**config.mk**
```make
export PLATFORM = ihp-sg13g2
export DESIGN_NAME = mac_cmd_sequencer_flat
export DESIGN_NICKNAME = d
export VERILOG_FILES = /design/src/rtl/mac_pkg.sv /design/src/rtl/mac_cmd_sequencer_if.sv /design/src/rtl/mac_seq_counter.sv /design/src/rtl/mac_cmd_sequencer.sv /design/src/flat_wrapper.sv
export SDC_FILE = /design/constraint.sdc
export NUM_CORES = 1
export LEC_CHECK = 0
export ABC_AREA = 1
export BUFFER_PORTS_ARGS = -buffer_cell sg13g2_buf_2
export CORE_MARGIN = 24
export CORE_UTILIZATION = 52
export CTS_BUF_LIST = sg13g2_buf_2
export DETAILED_ROUTE_END_ITERATION = 12
export PLACE_DENSITY = 0.75
export SYNTH_ARGS = -nofsm -noshare
export SYNTH_HDL_FRONTEND = slang
export SYNTH_SLANG_ARGS = --single-unit
```
**constraint.sdc**
```tcl
create_clock -name clk -period 1.3 [get_ports clk]
set_input_delay 0.13 -clock clk [delete_from_list [all_inputs] [get_ports clk]]
set_output_delay 0.13 -clock clk [all_outputs]
set_load 0.01 [all_outputs]
```
**src/rtl/mac_pkg.sv**
```systemverilog
// Shared encodings for the MAC command interface: command codes, sequencer
// state encodings and a counter-width helper.
package mac_pkg;

  localparam logic [1:0] CMD_NOP = 2'b00;
  localparam logic [1:0] CMD_MAC = 2'b01;
  localparam logic [1:0] CMD_CLR = 2'b10;
  localparam logic [1:0] CMD_RD  = 2'b11;

  localparam logic [2:0] ST_IDLE  = 3'd0;
  localparam logic [2:0] ST_CLEAR = 3'd1;
  localparam logic [2:0] ST_RUN   = 3'd2;
  localparam logic [2:0] ST_FLUSH = 3'd3;
  localparam logic [2:0] ST_FIN   = 3'd4;

  typedef logic [1:0] cmd_t;

  function automatic int cnt_width(input int max_val);
    return $clog2(max_val + 1);
  endfunction

endpackage

```
**src/rtl/mac_cmd_sequencer_if.sv**
```systemverilog
// Job/operand/command bundle between the sequencer (master) and the
// job requester, operand source and MAC control FSM (slave).
interface mac_cmd_sequencer_if #(parameter int LEN_W = 8);

  logic             start;
  logic [LEN_W-1:0] len;
  logic             op_valid;
  logic             op_ready;
  logic [1:0]       cmd;
  logic             busy;
  logic             done;
  logic             err;

  modport master (
    input  start, len, op_valid,
    output op_ready, cmd, busy, done, err
  );

  modport slave (
    output start, len, op_valid,
    input  op_ready, cmd, busy, done, err
  );

endinterface

```
**src/rtl/mac_seq_counter.sv**
```systemverilog
// Up-counter with synchronous clear, enable and an equality terminal-compare
// flag; used for both the element counter and the stall counter.
module mac_seq_counter #(
  parameter int W = 8
) (
  input  logic         clk,
  input  logic         rst,
  input  logic         clr,
  input  logic         en,
  input  logic [W-1:0] tc_val,
  output logic         tc
);

  logic [W-1:0] cnt;

  always_ff @(posedge clk) begin
    if (rst)       cnt <= '0;
    else if (clr)  cnt <= '0;
    else if (en)   cnt <= cnt + W'(1);
  end

  assign tc = (cnt == tc_val);

endmodule

```
**src/rtl/mac_cmd_sequencer.sv**
```systemverilog
// Dot-product command sequencer: CLR, one MAC per operand transfer, RD, DONE.
// Define MAC_SEQ_STALL_TIMEOUT_EN to abort a job after TIMEOUT stall cycles.
//
//   state | meaning
//   IDLE  | waiting for START, latches LEN
//   CLEAR | one cycle of CMD=CLR
//   RUN   | OP_READY high, CMD=MAC on each transfer
//   FLUSH | one cycle of CMD=RD
//   FIN   | one-cycle DONE pulse (with ERR on stall abort)
module mac_cmd_sequencer
  import mac_pkg::*;
#(
  parameter int LEN_W   = 8,
  parameter int TIMEOUT = 16
) (
  input  logic                 clk,
  input  logic                 rst,
  mac_cmd_sequencer_if.master  bus
);

  if (TIMEOUT < 1 || LEN_W < 1) begin : g_param_check
    $error("mac_cmd_sequencer: TIMEOUT and LEN_W must be at least 1");
  end

  logic [2:0]       state;
  logic [2:0]       state_nxt;
  logic [LEN_W-1:0] len_q;
  logic             xfer;
  logic             cnt_tc;
  logic             last;
  logic             stall_hit;
  cmd_t             cmd;

  assign xfer = (state == ST_RUN) && bus.op_valid;
  // Compare against len_q-1 so the final transfer is seen before count wraps.
  assign last = xfer && cnt_tc;

  mac_seq_counter #(.W(LEN_W)) u_elem_cnt (
    .clk    (clk),
    .rst    (rst),
    .clr    (state == ST_IDLE),
    .en     (xfer),
    .tc_val (len_q - LEN_W'(1)),
    .tc     (cnt_tc)
  );

`ifdef MAC_SEQ_STALL_TIMEOUT_EN
  localparam int SW = cnt_width(TIMEOUT);

  logic stall_en;
  logic stall_tc;
  logic err_q;

  assign stall_en  = (state == ST_RUN) && !bus.op_valid;
  assign stall_hit = stall_en && stall_tc;

  mac_seq_counter #(.W(SW)) u_stall_cnt (
    .clk    (clk),
    .rst    (rst),
    .clr    (!stall_en),
    .en     (stall_en),
    .tc_val (SW'(TIMEOUT - 1)),
    .tc     (stall_tc)
  );

  // Abort edge leads straight into FIN, so this flag lines up with that cycle.
  always_ff @(posedge clk) begin
    if (rst) err_q <= 1'b0;
    else     err_q <= stall_hit;
  end

  assign bus.err = err_q;
`else
  assign stall_hit = 1'b0;
  assign bus.err   = 1'b0;
`endif

  always_comb begin
    state_nxt = state;
    unique case (state)
      ST_IDLE:  if (bus.start) state_nxt = ST_CLEAR;
      ST_CLEAR: state_nxt = (len_q != '0) ? ST_RUN : ST_FLUSH;
      ST_RUN: begin
        if (last)           state_nxt = ST_FLUSH;
        else if (stall_hit) state_nxt = ST_FIN;
      end
      ST_FLUSH: state_nxt = ST_FIN;
      ST_FIN:   state_nxt = ST_IDLE;
      default:  state_nxt = ST_IDLE;
    endcase
  end

  always_ff @(posedge clk) begin
    if (rst) begin
      state <= ST_IDLE;
      len_q <= '0;
    end else begin
      state <= state_nxt;
      if (state == ST_IDLE && bus.start) len_q <= bus.len;
    end
  end

  always_comb begin
    cmd = CMD_NOP;
    unique case (state)
      ST_CLEAR: cmd = CMD_CLR;
      ST_RUN:   cmd = bus.op_valid ? CMD_MAC : CMD_NOP;
      ST_FLUSH: cmd = CMD_RD;
      default:  cmd = CMD_NOP;
    endcase
  end

  assign bus.cmd      = cmd;
  assign bus.op_ready = (state == ST_RUN);
  assign bus.busy     = (state != ST_IDLE);
  assign bus.done     = (state == ST_FIN);

endmodule

```
**src/flat_wrapper.sv**
```systemverilog
// flat-port wrapper written by rule: the top's interface ports become plain ports
module mac_cmd_sequencer_flat import mac_pkg::*;
#(
  parameter int LEN_W   = 8,
  parameter int TIMEOUT = 16
)
  (clk, rst, bus_start, bus_len, bus_op_valid, bus_op_ready, bus_cmd, bus_busy, bus_done, bus_err);
  mac_cmd_sequencer_if #(.LEN_W(LEN_W)) bus_i ();
  input  logic clk;
  input  logic rst;
  input wire logic [$bits(bus_i.start)-1:0] bus_start;
  input wire logic [$bits(bus_i.len)-1:0] bus_len;
  input wire logic [$bits(bus_i.op_valid)-1:0] bus_op_valid;
  output wire logic [$bits(bus_i.op_ready)-1:0] bus_op_ready;
  output wire logic [$bits(bus_i.cmd)-1:0] bus_cmd;
  output wire logic [$bits(bus_i.busy)-1:0] bus_busy;
  output wire logic [$bits(bus_i.done)-1:0] bus_done;
  output wire logic [$bits(bus_i.err)-1:0] bus_err;
  assign bus_i.start = bus_start;
  assign bus_i.len = bus_len;
  assign bus_i.op_valid = bus_op_valid;
  assign bus_op_ready = bus_i.op_ready;
  assign bus_cmd = bus_i.cmd;
  assign bus_busy = bus_i.busy;
  assign bus_done = bus_i.done;
  assign bus_err = bus_i.err;
  mac_cmd_sequencer #(.LEN_W(LEN_W), .TIMEOUT(TIMEOUT)) u_core (.clk(clk), .rst(rst), .bus(bus_i));
endmodule
```
==> flow_metrics.tcl, run 1 <==
set metrics [dict create \
    run_status "finished, final reports clean" \
    postLayoutSetupSlackWorst_ns 0.08619 \
    grt_remaining_overflow 0 \
    io_buffer_count 16 \
    min_path_type "in -> reg" \
    nets 215 \
    final_period_minus_worst_setup_slack_ns 1.214 \
    fanout_violations 0 \
    final_layout_size_suffix_gt1_share_pct 17.33 \
    yosys_warnings 1 \
    clock_path_buffers 2 \
    floorplan.die_area_sq_um 12240 \
    critical_path.max_stage_delay_ns 0.22 \
    worst_slew_margin_rel_pct 91.29 \
    worstPathRequired_ns 1.37 \
    cp_cell_sequence "nor3_2 > buf_1 > nand2_1 > nand2_1 > nand2_1 > nand2_1 > nand2_1 > nor2_2 > nand2_1 > nor2_1 > nand2_1 > nand2_1 > nand2_2 > nor2b_2" \
    num_rows 15 \
    floorplan.io_pins 18 \
    dpl.hpwl_microns 2833 \
    worst_ep_arrival_time_ns 1.29 \
    synth-main-ff-cell "sg13g2_dfrbpq_1" \
    die_width_microns 110.7 \
    crit_slowest_cell "sg13g2_dfrbpq_2" \
    setup_viol 0 \
    cp_startpoint "u_core.len_q[1]$_SDFFE_PP0P_" \
    crit_path_end_kind "flop" \
    worst_pin_slew_ns 0.2184 \
    drt_first_iter_violations 56 \
    finalMaxSlewViolations 0 \
    fp.dieH_microns 110.7 \
    detailroute.wirelength.metal3_microns 1422 \
    maxUsedRoutingLayer "Metal4" \
    timing.setup.critical_path_class "reg -> reg" \
    post_synth_inst_count 157 \
    hold_start "rst" \
    finalWeightedCongestion 0.4812 \
    synth.cell_area_sq_um 2041 \
    cts_made_buffers 5 \
    fmaxAchievable_mhz 823.9 \
    count_of_clock_tree_sinks 19 \
    cts_max_level 2 \
    critPathMaxFanout 6 \
    cp_common_cell "sg13g2_nand2_1" \
    hold_buffers 0 \
    peakVddDrop_mv 5.368 \
    tritoncts_clock_tree "done" \
    first_pass_grt_wire_length_microns 5673 \
    path_clk_slew_ns 0.06 \
    clock_latency_on_the_worst_skew_pair_ns 0.18 \
    synth_cell_types 21 \
    cts-root-buf "sg13g2_buf_2" \
    detail_route.wl_per_cell_microns 16.78 \
    p_total_mw 1.408 \
    areaGrowthSynthToFinish_pct 19.02 \
    crit_family "simple AND/OR/NAND/NOR gates" \
    floorplan.initialDensity_pct 57.69 \
    fin_worst_hold_slack_ns 0.08906 \
    fin_worst_skew_ns 0.005850 \
    gr-usage-all-layers_pct 4.116 \
    synth.ff_latch_count 19 \
    period_share_pct 93.37 \
    antenna_violating_nets_post_route 0 \
    antenna_found_initial 0 \
    yosysSeqAreaShare_pct 45.60 \
    drt-vias-per-instance 4.856 \
    cellPowerDensity_nw_per_um2 579.6 \
    floorplan.tapcells 0 \
    grt_max_degree 9 \
    leakagePower_nw 76.33 \
    reg2reg_from "u_core.len_q[1]$_SDFFE_PP0P_" \
    diodes 0 \
    drcViolationCount 0 \
    drt_pre_antenna_iters 4 \
    route.layer.metal2.wl_microns 1893 \
    vias_in_the_first_global_route 1020 \
    timing.final.hold_violations 0 \
    place_worst_setup_slack_ns 0.04998 \
    placeableCoreArea_sq_um 3538 \
    cap_viol_max_count 0 \
    timing.critical_path.from_type "flop" \
    dp_cells 193 \
    wl_metal4_microns 72 \
    critPathBufInv 1 \
    totalWireLength_microns 3389 \
    syn_area_per_cell_sq_um 13.00 \
    num_vias 981 \
    final_cells 202 \
]
final cells by class:
cell class | count | area, sq um
clock buffers | 5 | 45.36
clock inverters | 1 | 5.443
fillers | 193 | 1109
inverters | 22 | 119.8
multi-input cells | 111 | 965.3
flip-flops and latches | 19 | 934.4
tie cells | 20 | 145.2
repair buffers | 24 | 214.1
flip-flops by register name, indices dropped and copies added, names as in the netlist:
signal                 flops
u_core.len_q               8
u_core.state               3
u_core.u_elem_cnt.cnt      8
worst reg2reg max path, stage delays in order, from the launching register on:
cell             delay [ns]
sg13g2_dfrbpq_2        0.22
sg13g2_nor3_2          0.11
sg13g2_buf_1           0.11
sg13g2_nand2_1         0.10
sg13g2_nand2_1         0.07
sg13g2_nand2_1         0.06
sg13g2_nand2_1         0.04
sg13g2_nand2_1         0.07
sg13g2_nor2_2          0.06
sg13g2_nand2_1         0.05
sg13g2_nor2_1          0.06
sg13g2_nand2_1         0.05
sg13g2_nand2_1         0.04
sg13g2_nand2_2         0.04
sg13g2_nor2b_2         0.04
worst paths after layout:
| path | to | depth (start not counted) | slack (ns) |
|---|---|---|---|
| worst max register to register | u_core.state[0]$_SDFFE_PP0P_ | 14 | 0.09 |
| worst min register to register | u_core.u_elem_cnt.cnt[7]$_SDFFE_PP0P_ | 2 | 0.33 |
| worst max-delay path | u_core.state[0]$_SDFFE_PP0P_ | 14 | 0.09 |
| worst min-delay path | u_core.state[1]$_SDFFE_PP0P_ | 2 | 0.09 |
per-layer routing:
metal | vias up | global-route usage (%)
Metal1 | 581 | -
Metal5 | - | 0
Metal2 | 383 | 10.29
Metal4 | 0 | 0
Metal3 | 17 | 6.598
metrics by stage:
step	instance area [sq um]	setup TNS (ns)	utilization (%)
detailed placement	2333	0	65.95
floorplan	2172	0	-
CTS	2384	0	67.38
finish	2429	0	68.67
global route	2429	-0.02334	68.67
global placement	2333	0	65.95
Yosys cell counts (3+ instances only):
master,instances,area [sq um]
sg13g2_nor2_1,17,123.4
sg13g2_buf_1,3,21.77
sg13g2_nand2_1,42,304.8
sg13g2_dfrbpq_1,19,930.8
sg13g2_inv_1,22,119.8
sg13g2_o21ai_1,9,81.65
sg13g2_nor3_1,10,90.72
sg13g2_nand3_1,6,54.43
sg13g2_xnor2_1,4,58.06
sg13g2_a21oi_1,10,90.72
cell families after synthesis:
kind of cell	share of synthesized area, %
AOI/OAI and AO/OA	8.444
xor gates and xnor gates	3.556
buffers and inverters	6.933
DFF	45.60
other	0.7111
and+or+nand+nor	34.76
placed cells by master, fill, tap and decap left out, drive strengths merged:
master / count
nand2: 43
nor2b: 4
dfrbpq: 19
xor2: 1
nand3: 6
a21oi: 10
tiehi: 19
buf: 29
nor2: 19
nand4: 2
tielo: 1
inv: 23
o21ai: 9
nor3: 11
nand3b: 1
or2: 1
xnor2: 4
repair_timing:
| item | 4_1_cts | 5_1_grt |
|---|---|---|
| gates resized for setup | 0 | 6 |
| setup buffers | 0 | 3 |
| setup endpoints to repair | 0 | 3 |
| hold endpoints to repair | 0 | 0 |
power by group:
group,total [mW],internal [mW],switching [mW]
logic,0.326,0.130,0.196
clock network,0.194,0.0786,0.115
registers,0.888,0.858,0.0299
Power figures use the tool's default switching activity.
==> inputs of run 2 (changes only) <==
clock period = 1.45 ns   (was 1.3 ns; I/O delays follow)
==> run 2 against run 1 <==
Non-clock buffer count is 3 lower. Routed wire length is 0.74% lower. Clock-buffer cell count stayed put. Highest routed layer unchanged. Flip-flop and latch count did not move. Register-to-register slack improved by 0.08 ns.
==> flow_metrics.tcl, run 2 (same netlist as run 1, synthesis figures left out) <==
set metrics [dict create \
    run_status "finished, final reports clean" \
    clock_path_buffers 2 \
    worst_ep_arrival_time_ns 1.35 \
    dpl_cell_area_sq_um 2324 \
    io_buffer_count 16 \
    placeableCoreArea_sq_um 3538 \
    timing.setup.critical_path_class "reg -> reg" \
    crit_slowest_cell "sg13g2_dfrbpq_1" \
    antenna_found_initial 0 \
    cp_cell_sequence "nor3_2 > nand3_1 > nor2_1 > nand2_1 > xnor2_1 > nand2_1 > nand2_1 > nand2_1 > nand2_1 > nand2_2 > nor2b_2" \
    diodes 0 \
    cts_max_level 2 \
    path_clk_slew_ns 0.06 \
    design_area_sq_um 2382 \
    cts_made_buffers 5 \
    hold_buffers 0 \
    drt_pre_antenna_iters 4 \
    num_vias 979 \
    registers_with_the_most_flip_flops "u_core.len_q x8, u_core.u_elem_cnt.cnt x8, u_core.state x3" \
    count_of_clock_tree_sinks 19 \
    drt-vias-per-instance 4.920 \
    internal_power_mw 0.9436 \
    period_share_pct 88.28 \
    post_cts_setup_buffer_count 0 \
    worst_pin_slew_ns 0.2284 \
    rsz0062_at_grt "no" \
    crit_path_end_kind "flop" \
    antenna_violating_nets_post_route 0 \
    fp.dieH_microns 110.7 \
    cts-root-buf "sg13g2_buf_2" \
    setup_viol 0 \
    timing.critical_path.from_type "flop" \
    floorplan.io_pins 18 \
    cp_startpoint "u_core.len_q[0]$_SDFFE_PP0P_" \
    floorplan.initialDensity_pct 57.69 \
    critPathMaxFanout 6 \
    dpl.hpwl_microns 2851 \
    grt_remaining_overflow 0 \
    fmaxAchievable_mhz 781.2 \
    cellPowerDensity_nw_per_um2 521.7 \
    drt_first_iter_violations 60 \
    seqPwrFrac_pct 63.8 \
    power_switching_mw 0.2992 \
    peakVddDrop_mv 8.284 \
    power.combinational.fraction_pct 21.9 \
    floorplan.tapcells 0 \
    finalMaxSlewViolations 0 \
    die_width_microns 110.7 \
    fin_worst_skew_ns 0.008000 \
    worstPathRequired_ns 1.52 \
    totalNegativeSetupSlack_ns 0 \
    gr-usage-all-layers_pct 4.275 \
    floorplan.die_area_sq_um 12240 \
    detail_route.wl_per_cell_microns 16.90 \
    critical_path.max_stage_delay_ns 0.24 \
    min_path_type "in -> reg" \
    tritoncts_clock_tree "done" \
    grt_max_degree 9 \
    final_period_minus_worst_setup_slack_ns 1.280 \
    ctsResizeCount 0 \
    drcViolationCount 0 \
    worst_slew_margin_rel_pct 90.89 \
    finalCoreUtilization_pct 67.33 \
    areaGrowthSynthToFinish_pct 16.71 \
    cp_common_cell "sg13g2_nand2_1" \
    commonest_non_fill_non_tap_cell_in_the_layout "sg13g2_nand2_1" \
    fanout_violations 0 \
    finalWeightedCongestion 0.4792 \
    cap_viol_max_count 0 \
    hold_start "rst" \
    num_rows 15 \
    leakagePower_nw 80.83 \
    vias_in_the_first_global_route 979 \
    reg2reg_from "u_core.len_q[0]$_SDFFE_PP0P_" \
    clock_latency_on_the_worst_skew_pair_ns 0.19 \
    totalWireLength_microns 3364 \
    switching_share_pct 24.07 \
    clkPwrFrac_pct 14.3 \
    timing.final.hold_violations 0 \
    final_layout_size_suffix_gt1_share_pct 13.57 \
    final_cell_mix "sg13g2_nand2_1, sg13g2_inv_1, sg13g2_buf_2, sg13g2_dfrbpq_1, sg13g2_tiehi" \
    fin_worst_hold_slack_ns 0.09360 \
    nets 212 \
    first_pass_grt_wire_length_microns 5810 \
]
[run 2: cell types whose count changed in the layout (fill, tap and decap cells not counted), sizes merged]
cell  previous run  this run
buf             29        26
[run 2: per-layer routing]
layer   vias to the layer above  wire [microns]  global-route usage (%)
Metal5                        -               0                       0
Metal3                       10            1387                   6.510
Metal4                        0              42                       0
Metal2                      402            1934                   11.14
Metal1                      567               -                       -
[run 2: stage by stage]
stage / std cells / setup slack (ns) / power (mW)
after CTS: 198 / 0.1257 / 1.244
after detailed placement: 192 / 0.1534 / 1.071
after floorplan: 175 / 0.3378 / 0.9932
after global routing: 199 / 0.01974 / 1.316
after global placement: 192 / 0.1640 / 1.065
final: 199 / 0.1699 / 1.243
[run 2: worst max-delay path, delay by kind of cell, from the launching register on]
kind	cells	cell delay, ns
and+or+nand+nor	10	0.80
DFF	1	0.24
xor gates and xnor gates	1	0.13
[run 2: final timing paths]
check                            endpoint  slack (ns)  cells past startpoint
max          u_core.state[0]$_SDFFE_PP0P_        0.17                     11
min          u_core.state[2]$_SDFFE_PP0P_        0.09                      2
max reg2reg  u_core.state[0]$_SDFFE_PP0P_        0.17                     11
min reg2reg  u_core.len_q[6]$_SDFFE_PP0P_        0.31                      2
[run 2: power groups by stage]
stage | combinational [mW] | sequential, mW | clock, mW
detailed placement | 0.267 | 0.804 | 0
global placement | 0.263 | 0.802 | 0
finish | 0.272 | 0.793 | 0.178
global route | 0.312 | 0.795 | 0.208
floorplan | 0.195 | 0.798 | 0
CTS | 0.268 | 0.792 | 0.184
[run 2: cell type report]
cell class	count	area, sq um
flip-flops and latches	19	930.8
multi-input cells	111	954.4
fillers	180	1156
repair buffers	21	181.4
tie cells	20	145.2
clock inverters	1	5.443
inverters	22	119.8
clock buffers	5	45.36
==> inputs of run 3 (changes only) <==
BUFFER_PORTS_ARGS = -buffer_cell sg13g2_buf_4   (was -buffer_cell sg13g2_buf_2)
CORE_UTILIZATION = 50   (was 52)
PLACE_DENSITY = 0.72   (was 0.75)
==> run 3 against run 2 <==
Clock power up 3%. Flip-flop and latch count did not move. Die area grew 2.3%. Routed wire length shrank 1.4%. Cell area grew 3.7%. Fmax decreased by 0.35%. Clock skew hardly changed. Sequential power hardly changed. Combinational power grew 2%. Non-clock buffer count unchanged. Final cell count unchanged. Critical path depth is the same. Largest power group unchanged. Highest routed layer unchanged.
==> flow_metrics.tcl, run 3 (same netlist as run 1, synthesis figures left out) <==
set metrics [dict create \
    worst_ep_arrival_time_ns 1.37 \
    antenna_violating_nets_post_route 0 \
    p_total_mw 1.255 \
    multi_input_area_sq_um 954.4 \
    dpl.hpwl_microns 2724 \
    setup_viol 0 \
    cellPowerDensity_nw_per_um2 508.1 \
    nets 212 \
    diodes 0 \
    critical_path.max_stage_delay_ns 0.24 \
    floorplan.tapcells 0 \
    wl_metal4_microns 45 \
    final.fill_count 217 \
    leakagePower_nw 94.10 \
    worst_slew_margin_rel_pct 91.88 \
    postLayoutSetupSlackWorst_ns 0.1654 \
    r2r_slack_ns 0.17 \
    totalWireLength_microns 3318 \
    clock_latency_on_the_worst_skew_pair_ns 0.20 \
    placeableCoreArea_sq_um 3861 \
    io_buffer_count 16 \
    fin_worst_hold_slack_ns 0.08238 \
    detail_route.wl_per_cell_microns 16.67 \
    vias_in_the_first_global_route 980 \
    areaGrowthSynthToFinish_pct 20.98 \
    cts_made_buffers 5 \
    timing.critical_path.from_type "flop" \
    gr-usage-all-layers_pct 4.238 \
    final_layout_size_suffix_gt1_share_pct 13.57 \
    drt_first_iter_violations 40 \
    commonest_non_fill_non_tap_cell_in_the_layout "sg13g2_nand2_1" \
    num_vias 958 \
    cp_cell_sequence "nor3_2 > nand3_1 > nor2_1 > nand2_1 > xnor2_1 > nand2_1 > nand2_1 > nand2_1 > nand2_1 > nand2_2 > nor2b_2" \
    finalMaxSlewViolations 0 \
    worstPathRequired_ns 1.54 \
    run_status "finished, final reports clean" \
    finalCoreUtilization_pct 63.96 \
    final_period_minus_worst_setup_slack_ns 1.285 \
    timing.setup.critical_path_class "reg -> reg" \
    fp.dieH_microns 111.9 \
    drcViolationCount 0 \
    post_cts_setup_buffer_count 0 \
    path_clk_slew_ns 0.06 \
    totalNegativeSetupSlack_ns 0 \
    ctsResizeCount 0 \
    drt_pre_antenna_iters 4 \
    crit_slowest_cell "sg13g2_dfrbpq_1" \
    hold_buffers 0 \
    num_rows 16 \
    final_cells 199 \
    fmaxAchievable_mhz 778.4 \
    floorplan.initialDensity_pct 52.87 \
    floorplan.die_area_sq_um 12520 \
    cap_viol_max_count 0 \
    count_of_clock_tree_sinks 19 \
    crit_path_end_kind "flop" \
    peakVddDrop_mv 3.409 \
    finalWeightedCongestion 0.4818 \
    die_width_microns 111.9 \
    floorplan.io_pins 18 \
    antenna_found_initial 0 \
    final_cell_mix "sg13g2_nand2_1, sg13g2_inv_1, sg13g2_dfrbpq_1, sg13g2_tiehi, sg13g2_nor2_1" \
    grt_remaining_overflow 0 \
    timing.final.hold_violations 0 \
    fin_worst_skew_ns 0.008091 \
    place_worst_setup_slack_ns 0.1734 \
    detailroute.wirelength.metal3_microns 1423 \
    min_path_type "in -> reg" \
    rsz0062_at_grt "no" \
    fanout_violations 0 \
    period_share_pct 88.59 \
    cts-root-buf "sg13g2_buf_2" \
    registers_with_the_most_flip_flops "u_core.len_q x8, u_core.u_elem_cnt.cnt x8, u_core.state x3" \
    dpl_cell_area_sq_um 2419 \
    first_pass_grt_wire_length_microns 5587 \
    grt_max_degree 9 \
    cp_common_cell "sg13g2_nand2_1" \
    cts_max_level 2 \
    route.layer.metal2.wl_microns 1848 \
    critPathMaxFanout 6 \
    dp_cells 193 \
    clock_path_buffers 2 \
    ff_latch_area_sq_um 930.8 \
    tritoncts_clock_tree "done" \
    drt-vias-per-instance 4.814 \
    worst_pin_slew_ns 0.2036 \
    design_area_sq_um 2469 \
]
run 3: path summary, 6_finish.rpt:
check | startpoint | cells past startpoint | end
worst min register to register | u_core.len_q[6]$_SDFFE_PP0P_ | 2 | u_core.len_q[6]$_SDFFE_PP0P_
worst min-delay path | rst | 2 | u_core.state[2]$_SDFFE_PP0P_
worst max-delay path | u_core.len_q[0]$_SDFFE_PP0P_ | 11 | u_core.state[0]$_SDFFE_PP0P_
worst max register to register | u_core.len_q[0]$_SDFFE_PP0P_ | 11 | u_core.state[0]$_SDFFE_PP0P_
run 3: where the power goes:
part           total, mW  switching, mW  internal [mW]
combinational      0.278          0.158          0.121
clock              0.183          0.113         0.0706
sequential         0.793         0.0266          0.766
run 3: cell type report:
| class | count | area share (%) |
|---|---|---|
| Multi-Input combinational cell | 111 | 38.65 |
| Sequential cell | 19 | 37.69 |
| Timing Repair Buffer | 21 | 10.87 |
| Tie cell | 20 | 5.878 |
| Inverter | 22 | 4.849 |
| Clock buffer | 5 | 1.837 |
| Clock inverter | 1 | 0.2204 |
run 3: metal layers:
| layer | track usage (%) | vias to the layer above | part of all wire (%) |
|---|---|---|---|
| Metal5 | 0 | - | 0 |
| Metal4 | 0 | 0 | 1.4 |
| Metal3 | 7.017 | 9 | 43 |
| Metal2 | 10.32 | 380 | 56 |
| Metal1 | - | 569 | - |
run 3: critical path: cells and delay by family (launching register included):
kind	cells	cell delay (ns)
xor gates and xnor gates	1	0.11
and+or+nand+nor	10	0.83
DFF	1	0.24
